==> src/rtl/i2s_adc_rx.sv <==
// I2S ADC receiver: synchronises codec BCLK/ADCLRCK/ADCDAT into clk and aligns to frames.
// Deserialises 16-bit left/right words and presents each stereo pair through valid/ready.
module i2s_adc_rx #(
    parameter int WIDTH = 16
) (
    input  logic             clk,
    input  logic             reset,
    input  logic             init_done,
    input  logic             AUD_BCLK,
    input  logic             AUD_ADCLRCK,
    input  logic             AUD_ADCDAT,
    output logic [WIDTH-1:0] out_left,
    output logic [WIDTH-1:0] out_right,
    output logic             out_valid,
    input  logic             out_ready,
    output logic             overrun,
    output logic             frame_err
);

    localparam int CW = $clog2(WIDTH) + 1;

    typedef enum logic [2:0] {
        IDLE  = 3'd0,
        ALIGN = 3'd1,
        SKIP  = 3'd2,
        SHIFT = 3'd3,
        WAIT  = 3'd4
    } state_t;

    logic [1:0]       bclk_sync_r;
    logic [1:0]       lrck_sync_r;
    logic [1:0]       dat_sync_r;
    logic             bclk_prev_r;
    logic             bclk_rise_r;
    logic             lrck_smp_r;
    logic             dat_smp_r;
    logic             lrck_last_r;
    logic             lrck_edge_s;
    logic [WIDTH-1:0] word_s;

    state_t           state_r;
    logic [CW-1:0]    cnt_r;
    logic [WIDTH-2:0] shreg_r;
    logic             chan_r;
    logic [WIDTH-1:0] hold_left_r;
    logic             have_left_r;

    // Pin synchronisers plus the edge register that aligns LRCK/DAT with bclk_rise.
    always_ff @(posedge clk) begin
        if (reset) begin
            bclk_sync_r <= 2'b00;
            lrck_sync_r <= 2'b00;
            dat_sync_r  <= 2'b00;
            bclk_prev_r <= 1'b0;
            bclk_rise_r <= 1'b0;
            lrck_smp_r  <= 1'b0;
            dat_smp_r   <= 1'b0;
            lrck_last_r <= 1'b0;
        end else begin
            bclk_sync_r <= {bclk_sync_r[0], AUD_BCLK};
            lrck_sync_r <= {lrck_sync_r[0], AUD_ADCLRCK};
            dat_sync_r  <= {dat_sync_r[0], AUD_ADCDAT};
            bclk_prev_r <= bclk_sync_r[1];
            bclk_rise_r <= bclk_sync_r[1] & ~bclk_prev_r;
            lrck_smp_r  <= lrck_sync_r[1];
            dat_smp_r   <= dat_sync_r[1];
            if (bclk_rise_r) begin
                lrck_last_r <= lrck_smp_r;
            end
        end
    end

    // Edge detection and next-word assembly for the current bclk_rise cycle.
    always_comb begin
        lrck_edge_s = 1'b0;
        word_s      = {shreg_r, dat_smp_r};
        if (bclk_rise_r && (lrck_smp_r != lrck_last_r)) begin
            lrck_edge_s = 1'b1;
        end else begin
            lrck_edge_s = 1'b0;
        end
    end

    // Frame alignment, deserialisation and output handshake.
    always_ff @(posedge clk) begin
        if (reset) begin
            state_r     <= IDLE;
            cnt_r       <= {CW{1'b0}};
            shreg_r     <= {(WIDTH-1){1'b0}};
            chan_r      <= 1'b0;
            hold_left_r <= {WIDTH{1'b0}};
            have_left_r <= 1'b0;
            out_left    <= {WIDTH{1'b0}};
            out_right   <= {WIDTH{1'b0}};
            out_valid   <= 1'b0;
            overrun     <= 1'b0;
            frame_err   <= 1'b0;
        end else if (!init_done) begin
            state_r     <= IDLE;
            out_valid   <= 1'b0;
            have_left_r <= 1'b0;
        end else begin
            // A completion later in this block overrides the acceptance clear.
            if (out_valid && out_ready) begin
                out_valid <= 1'b0;
            end
            case (state_r)
                IDLE: begin
                    have_left_r <= 1'b0;
                    state_r     <= ALIGN;
                end
                ALIGN: begin
                    if (lrck_edge_s && !lrck_smp_r) begin
                        chan_r  <= 1'b0;
                        state_r <= SKIP;
                    end
                end
                // The delay bit is the bclk_rise that revealed the LRCK edge, so
                // SKIP only needs one clk to reset the counter.
                SKIP: begin
                    cnt_r   <= {CW{1'b0}};
                    state_r <= SHIFT;
                end
                SHIFT: begin
                    if (lrck_edge_s) begin
                        frame_err   <= 1'b1;
                        chan_r      <= lrck_smp_r;
                        have_left_r <= 1'b0;
                        state_r     <= SKIP;
                    end else if (bclk_rise_r) begin
                        shreg_r <= word_s[WIDTH-2:0];
                        cnt_r   <= cnt_r + {{(CW-1){1'b0}}, 1'b1};
                        if (cnt_r == CW'(WIDTH - 1)) begin
                            state_r <= WAIT;
                            if (!chan_r) begin
                                hold_left_r <= word_s;
                                have_left_r <= 1'b1;
                            end else begin
                                have_left_r <= 1'b0;
                                if (have_left_r) begin
                                    out_left  <= hold_left_r;
                                    out_right <= word_s;
                                    out_valid <= 1'b1;
                                    if (out_valid && !out_ready) begin
                                        overrun <= 1'b1;
                                    end
                                end
                            end
                        end
                    end
                end
                WAIT: begin
                    if (lrck_edge_s) begin
                        chan_r  <= lrck_smp_r;
                        state_r <= SKIP;
                    end
                end
                default: begin
                    state_r <= IDLE;
                end
            endcase
        end
    end

endmodule

==> config.mk <==
export PLATFORM = asap7
export DESIGN_NAME = i2s_adc_rx
export DESIGN_NICKNAME = d
export VERILOG_FILES = /design/src/rtl/i2s_adc_rx.sv
export SDC_FILE = /design/constraint.sdc
export NUM_CORES = 1
export LEC_CHECK = 0
export ABC_AREA = 1
export BUFFER_PORTS_ARGS = -buffer_cell BUFx4_ASAP7_75t_R
export CAP_MARGIN = 0
export CORE_MARGIN = 1
export CORE_UTILIZATION = 38
export CORNER = WC
export CTS_CLUSTER_SIZE = 40
export DETAILED_ROUTE_END_ITERATION = 12
export GPL_TIMING_DRIVEN = 0
export PLACE_DENSITY = 0.56
export SLEW_MARGIN = 20
export SYNTH_ARGS = -nofsm -noshare
export SYNTH_HDL_FRONTEND = slang
export SYNTH_SLANG_ARGS = --single-unit
==> constraint.sdc <==
# times in ps, capacitances in fF
create_clock -name clk -period 400 [get_ports clk]
set_clock_uncertainty 5 [all_clocks]
set_input_delay 60 -clock clk [delete_from_list [all_inputs] [get_ports clk]]
set_output_delay 60 -clock clk [all_outputs]
set_load 2 [all_outputs]
==> impl_metrics.yaml, run 1 <==
cts:
  cts_root_buf: "BUFx4"
  clkTransAtPathRegs_ps: 40
  cts_sinks: 87
  cts_buffers: 9
  cts_tree: "built"
  clk-insertion-delay-late_ps: 95
  htree_levels: 3
  ctsLongestPathBuffers: 2
logic_synthesis:
  ys_seq_area_frac: 0.415
  ys_warn_count: 1
  netlist.area_leader.share: 0.415
  yosysUniqueCellTypes: 28
  synthTopCellsByArea: "DFFHQNx1 41%, AOI21x1 12%, NAND3x1 9.2%"
  synthCells: 446
  yosysMostFrequentCell: "DFFHQNx1"
  syn_nets: 453
  ys_ff_latch: 87
  syn_area_um2: 61.2
  syn_area_per_cell_um2: 0.137
  yosysTopAreaCell: "DFFHQNx1"
  ys.flop_type: "DFFHQNx1"
  netlist_top_cells_count: "87 x DFFHQNx1, 84 x INVx1, 62 x AOI21x1"
  synthArstFlopShare: 0
route:
  wirelength_mm: 1.05
  wl_m2_um: 477
  num_vias: 3747
  drt_iter0_drc: 33
  m3_length_um: 474
  wl_per_cell_um: 1.68
  maxUsedRoutingLayer: "M5"
  ant_nets: 0
  drt_pass1_iterations: 3
  drt-vias-per-instance: 6.03
  route.detailed.drc: 0
  wl_m4_um: 59
placed_design:
  dp_hpwl_um: 790
  place_congestion: 0.521
  numPortBuffers: 41
critical_path:
  cp_max_fo: 10
  rrSetupSlack_ps: 10
  worstPathArrival_ps: 455
  path_class: "register to register"
  crit_path_start_kind: "register"
  required_ps: 465
  cp-end-kind: "register"
worst_hold_path:
  min_path_type: "input port to register"
sta:
  hold_viol_final: 0
  period_share: 0.974
  setup_viol: 0
  hold-worst-slack_ps: 19.4
  clock.fmax_mhz: 2570
  relSlewSlack: 0.661
  worstMarginPinSlew_ps: 108
  final_max_slew_viol_count: 0
  period_needed_ps: 390
  rsz0062_at_grt: "yes"
floorplan:
  die_y_um: 14.7
  fp.dieW_um: 14.7
  dieArea_um2: 216
  num_rows: 46
  initial_core_util: 0.390
  io_pins: 42
  core_um2: 157
cells_and_area:
  fillers: 820
  nNetsFinal: 531
  antenna_cells: 0
  layout-drive-gt1-share: 0.272
  area_delta_synth_final_pct: 18.5
run:
  maxCapViolCount: 0
grt:
  grt_use_total: 0.0627
  grt_pass1_vias: 3578
  overflow: 0
  grt_pass1_wl_mm: 1.72
  grt_max_degree: 15
pwr:
  ir_drop_v: 0.00179
  powerDensity_mw_per_mm2: 4790
  p_leak_nw: 1090
  total_power_uw: 347
run_status:
  status: "completed"
-- logic make-up after synthesis --
logic type,share of synthesized area
buffers and inverters,0.125
flip-flops,0.415
AND/OR/NAND/NOR,0.189
AO/OA/AOI/OAI,0.267
XOR/XNOR,0.00524
-- worst max-delay path, stage by stage (launching register included) --
cell and delay [ps]:
DFFHQNx1 94, BUFx3 42, INVx1 24, AND3x1 44
AND2x4 33, BUFx6f 38, BUFx12f 38, NAND3x1 22
AOI21x1 21
-- stage by stage --
stage	utilization	area, um2	instances	worst slack (ps)	TNS (ps)
floorplan	-	61.2	446	-2.80	-29.2
global placement	0.434	68.1	579	-37.8	-2011
detailed placement	0.434	68.1	579	-40.4	-2199
CTS	0.453	71.0	611	3.00	0
global route	0.462	72.5	621	-2.97	-7.47
finish	0.462	72.5	621	10.2	0
-- cell usage in the layout (no fill, tap or decap), drive strengths merged --
cell type  count
AND2          11
AOI22         15
OR3            1
DFFHQN        87
INV           91
AOI21         62
NOR2          26
NAND3         36
OR2            1
XOR2           1
AND3           7
NAND2         14
OA21           4
BUF          107
AO21          38
AO22           1
XNOR2          1
OAI21         26
-- flip-flops by register name, indices dropped and copies added (netlist names), 2 cells and up --
signal / cells
hold_left_r: 16
out_right: 16
cnt_r: 5
out_left: 16
state_r: 3
lrck_sync_r: 2
shreg_r: 15
bclk_sync_r: 2
dat_sync_r: 2
-- cell type report --
| class | instances | area, um2 | share of cell area |
|---|---|---|---|
| multi-input cells | 244 | 28.5 | 0.393 |
| flip-flops and latches | 87 | 25.4 | 0.350 |
| repair buffers | 67 | 6.14 | 0.0847 |
| plain buffers | 28 | 4.23 | 0.0583 |
| inverters | 87 | 3.92 | 0.0541 |
| well taps | 92 | 2.68 | 0.0370 |
| clock buffers | 12 | 1.36 | 0.0187 |
| clock inverters | 4 | 0.321 | 0.00442 |
-- routing by layer --
| metal | global-route usage | vias up |
|---|---|---|
| M1 | - | 1587 |
| M2 | 0.147 | 2015 |
| M3 | 0.116 | 114 |
| M4 | 0.0188 | 31 |
| M5 | 0.0258 | 0 |
| M6 | 0 | 0 |
| M7 | 0 | - |
-- timing repair --
| action | 4_1_cts | 5_1_grt |
|---|---|---|
| endpoints found under the hold margin | 3 | 0 |
| setup endpoints to repair | 69 | 63 |
| hold buffers | 3 | 0 |
| cloned | 0 | 1 |
| setup buffers | 13 | 9 |
| gates resized for setup | 2 | 13 |
| pin swaps | 3 | 4 |
-- path summary, 6_finish.rpt --
path                  start            end  depth (start not counted)
min                   reset      out_valid                          3
max             bclk_rise_r  out_right[13]                          8
max reg2reg     bclk_rise_r  out_right[13]                          8
min reg2reg  bclk_sync_r[1]    bclk_prev_r                          1
-- report_power, final --
part	total [mW]	switching, mW	internal (mW)
registers	0.204	0.000883	0.203
logic	0.0226	0.0139	0.00791
clock network	0.121	0.0698	0.0508
Power figures use the tool's default switching activity.
==> run 2, diff against run 1 <==
BUFFER_PORTS_ARGS = default   (was -buffer_cell BUFx4_ASAP7_75t_R)
CORE_ASPECT_RATIO = 0.5   (was default)
DONT_BUFFER_PORTS = 1   (was default)
PLACE_DENSITY = 0.54   (was 0.56)
==> impl_metrics.yaml, run 2 (synthesis results as in run 1) <==
critical_path:
  worstPathArrival_ps: 457
  cp-end-kind: "register"
  required_ps: 466
  cp_max_fo: 10
  path_class: "register to register"
  crit_path_start_kind: "register"
route:
  wirelength_mm: 1.07
  num_vias: 3588
  route.detailed.drc: 0
  drt_pass1_iterations: 2
  wl_per_cell_um: 1.92
  drt-vias-per-instance: 6.42
  drt_iter0_drc: 57
  ant_nets: 0
grt:
  grt_pass1_wl_mm: 1.72
  overflow: 0
  grt_pass1_vias: 3463
  grt_max_degree: 16
  grt_use_total: 0.0626
pwr:
  sequentialPowerShare: 0.541
  pwr-share-clk: 0.402
  intPower_uw: 287
  sw_frac_of_total: 0.234
  combPwrFrac: 0.057
  p_leak_nw: 946
  ir_drop_v: 0.00195
  power_switching_uw: 88.3
  powerDensity_mw_per_mm2: 5510
floorplan:
  die_y_um: 11.0
  io_pins: 42
  fp.dieW_um: 19.9
  num_rows: 32
  dieArea_um2: 219
  core_um2: 154
  initial_core_util: 0.396
placed_design:
  numPortBuffers: 0
  place_ws_ps: -47.2
  dp_hpwl_um: 793
  place_congestion: 0.519
cells_and_area:
  layout-drive-gt1-share: 0.220
  area_delta_synth_final_pct: 11.8
  nNetsFinal: 497
  final_common_cell: "DFFHQNx1"
  antenna_cells: 0
  largest_registers: "hold_left_r (16), out_left (16), out_right (16)"
  final_cell_mix: "87 x DFFHQNx1, 83 x INVx1, 62 x AOI21x1"
sta:
  setup_viol: 0
  clock.fmax_mhz: 2560
  worstMarginPinSlew_ps: 127
  hold-worst-slack_ps: 1.31
  hold_viol_final: 0
  period_share: 0.978
  rsz0062_at_grt: "yes"
  period_needed_ps: 391
  relSlewSlack: 0.604
  setup_ws_ps: 8.62
  final_max_slew_viol_count: 0
run:
  maxCapViolCount: 0
run_status:
  status: "completed"
cts:
  htree_levels: 3
  cts_tree: "built"
  cts_buffers: 9
  clkTransAtPathRegs_ps: 43
  clk-insertion-delay-late_ps: 95
  cts_sinks: 87
  ctsLongestPathBuffers: 2
  cts_root_buf: "BUFx4"
worst_hold_path:
  min_path_type: "input port to register"
## run 2: worst paths after layout
check	start	slack, ps	endpoint	depth (start not counted)
setup / recovery	bclk_rise_r	9	out_right[13]	8
hold / removal	out_ready	1	overrun	3
setup reg to reg	bclk_rise_r	9	out_right[13]	8
hold reg to reg	lrck_sync_r[0]	62	lrck_sync_r[1]	1
## run 2: power groups by stage
stage	sequential, mW	clock, mW	combinational [mW]
finish	0.204	0.151	0.0216
global route	0.204	0.160	0.0229
CTS	0.204	0.154	0.0216
detailed placement	0.213	0	0.0192
global placement	0.213	0	0.0192
floorplan	0.213	0	0.0170
## run 2: critical path, cell delays in order (launching register included)
cell and delay [ps]:
DFFHQNx1 93, BUFx2 46, INVx1 26, AND3x1 43, AND2x4 32, BUFx6f 36, BUFx12f 38, NAND3x1 23
AOI21x1 20
## run 2: layout make-up
| cell class | count | area (um2) |
|---|---|---|
| fill | 816 | 86.0 |
| multi-input combinational | 244 | 28.4 |
| sequential | 87 | 25.4 |
| buffer | 28 | 4.17 |
| inverter | 87 | 3.94 |
| timing repair buffer | 33 | 2.45 |
| clock buffer | 12 | 1.87 |
| tap | 64 | 1.87 |
| clock inverter | 4 | 0.379 |
## run 2: metrics by stage
stage                     total power [mW]  cells   util  TNS (ps)  area (um2)
after global placement               0.232    510  0.408     -2562        63.1
final                                0.377    559  0.443         0        68.4
after floorplan                      0.230    446      -     -29.2        61.2
after detailed placement             0.232    510  0.408     -2376        63.1
after global routing                 0.386    559  0.443     -86.5        68.4
after CTS                            0.379    548  0.434         0        67.1
## run 2: layer usage
metal / share of wire / GRT usage / vias to the layer above / wire (um)
M7: 0 / 0 / - / 0
M2: 0.49 / 0.166 / 1917 / 526
M4: 0.061 / 0.0222 / 31 / 66
M5: 0.022 / 0.0150 / 0 / 24
M1: - / - / 1519 / -
M3: 0.42 / 0.105 / 121 / 456
M6: 0 / 0 / 0 / 0
## run 2: repair_timing
item,CTS,global route
hold endpoints to repair,6,0
gates cloned,0,1
resized for setup,3,10
pin swaps,2,3
setup buffers,14,10
hold buffers,8,0
endpoints found under the setup margin,68,43
==> run 3, diff against run 2 <==
ABC_CLOCK_PERIOD_IN_PS = 400   (was default)
BUFFER_PORTS_ARGS = -buffer_cell BUFx4_ASAP7_75t_R   (was default)
DONT_BUFFER_PORTS = default   (was 1)
PLACE_DENSITY = 0.56   (was 0.54)
==> impl_metrics.yaml, run 3 (synthesis results as in run 1) <==
floorplan:
  die_y_um: 11.0
  initial_core_util: 0.396
  fp.dieW_um: 19.9
  io_pins: 42
  core_um2: 154
  num_rows: 32
  dieArea_um2: 219
pwr:
  ir_drop_v: 0.00157
  p_leak_nw: 1090
  powerDensity_mw_per_mm2: 5070
  total_power_uw: 366
grt:
  grt_max_degree: 16
  grt.m4_usage: 0.0215
  grt_use_total: 0.0608
  grt_pass1_wl_mm: 1.69
  m2_usage: 0.160
  overflow: 0
  grt_pass1_vias: 3457
  busiest_layer: "M2"
  grt_util_m3: 0.103
sta:
  clock.fmax_mhz: 2570
  period_needed_ps: 390
  worstMarginPinSlew_ps: 129
  hold_viol_final: 0
  rsz0062_at_grt: "yes"
  period_share: 0.974
  setup_viol: 0
  relSlewSlack: 0.597
  final_max_slew_viol_count: 0
critical_path:
  cpPeakStageDelay_ps: 86
  crit_buf_inv: 4
  r2r_cells: 9
  path_common_cell: "BUFx12f"
  worstPathArrival_ps: 458
  rrSetupSlack_ps: 10
  crit_path_start_kind: "register"
  required_ps: 468
  cp.depth: 9
  cpLargestDelayFamily: "buffers and inverters"
  critPathLaunch: "state_r[2]"
  path_class: "register to register"
  endpoint: "out_left[8]"
  r2r_start: "state_r[2]"
  path_cells: "BUFx6f, NAND3x2, INVx4, NAND2x2, NOR2x2, BUFx12f, BUFx12f, AO21x1, AOI21x1"
  cp_max_fo: 10
  cp-end-kind: "register"
  rr_endpoint: "out_left[8]"
  cp_slowest_cell: "DFFHQNx1"
cells_and_area:
  fin_util: 0.468
  layout-drive-gt1-share: 0.279
  seqCellArea_um2: 25.4
  final_common_cell: "DFFHQNx1"
  nNetsFinal: 537
  multi_input_area_um2: 28.4
  final_cell_mix: "87 x DFFHQNx1, 83 x INVx1, 62 x AOI21x1"
  fillers: 800
  largest_registers: "hold_left_r (16), out_left (16), out_right (16)"
  area_delta_synth_final_pct: 18.1
  antenna_cells: 0
route:
  wirelength_mm: 1.06
  wl_m2_um: 528
  wl_per_cell_um: 1.77
  drt_iter0_drc: 111
  drt_pass1_iterations: 3
  drt-vias-per-instance: 6.21
  wl_m4_um: 61
  ant_nets: 0
  route.detailed.drc: 0
  num_vias: 3720
  m3_length_um: 447
placed_design:
  place_congestion: 0.516
  numPortBuffers: 41
  dp_hpwl_um: 786
cts:
  cts_sinks: 87
  ctsLongestPathBuffers: 2
  clkTransAtPathRegs_ps: 41
  htree_levels: 3
  clk-insertion-delay-late_ps: 97
  cts_buffers: 9
  cts_tree: "built"
  cts_root_buf: "BUFx4"
worst_hold_path:
  min_path_type: "input port to register"
  holdPathStages: 3
  worstHoldStart: "reset"
run_status:
  status: "completed"
run:
  maxCapViolCount: 0
run 3: per-layer routing:
layer | part of all wire | vias to the layer above
M7 | 0 | -
M6 | 0 | 0
M5 | 0.024 | 2
M4 | 0.057 | 33
M3 | 0.42 | 108
M2 | 0.50 | 1978
M1 | - | 1599
run 3: what timing repair did:
item                                    4_1_cts  5_1_grt
pin swaps                                     1        5
setup buffers                                13       14
gates resized for setup                       3        6
hold buffers                                  3        0
endpoints found under the setup margin       68       35
hold endpoints to repair                      3        0
gates cloned                                  0        2
run 3: worst reg2reg max path, delay by kind of cell (launching register included):
family,cells,stage delay (ps)
and+or+nand+nor,3,90
DFF,1,86
buffers and inverters,4,132
AOI/OAI and AO/OA,2,54
run 3: layout make-up:
cell class | count | share of cell area
sequential | 87 | 0.351
multi-input combinational | 244 | 0.393
timing repair buffer | 73 | 0.0914
tap | 64 | 0.0258
clock inverter | 4 | 0.00827
clock buffer | 12 | 0.0226
inverter | 87 | 0.0545
buffer | 28 | 0.0537
run 3: how the worst min path moves through the flow:
stage | to | slack [ps]
2_1_floorplan | bclk_sync_r[0] | 66
3_3_place_gp | dat_sync_r[1] | 67
3_5_place_dp | bclk_sync_r[1] | 68
4_1_cts | out_valid | 20
5_1_grt | lrck_sync_r[0] | 18
6_report | frame_err | 24
run 3: report_power, final:
part	switching [mW]	total, mW	internal [mW]
Clock	0.0735	0.140	0.0664
Sequential	0.000865	0.204	0.203
Combinational	0.0139	0.0226	0.00787
run 3: per-stage QoR:
stage               std cells  worst slack, ps  setup TNS [ps]  area (um2)  hold WS, ps
CTS                       583            0.857               0        70.8         20.4
global placement          551            -47.7           -2338        67.2         67.1
finish                    599             10.4               0        72.3         24.0
detailed placement        551            -47.5           -2368        67.2         67.9
floorplan                 446            -2.80           -29.2        61.2         66.0
global route              599            -4.65           -26.9        72.3         17.8
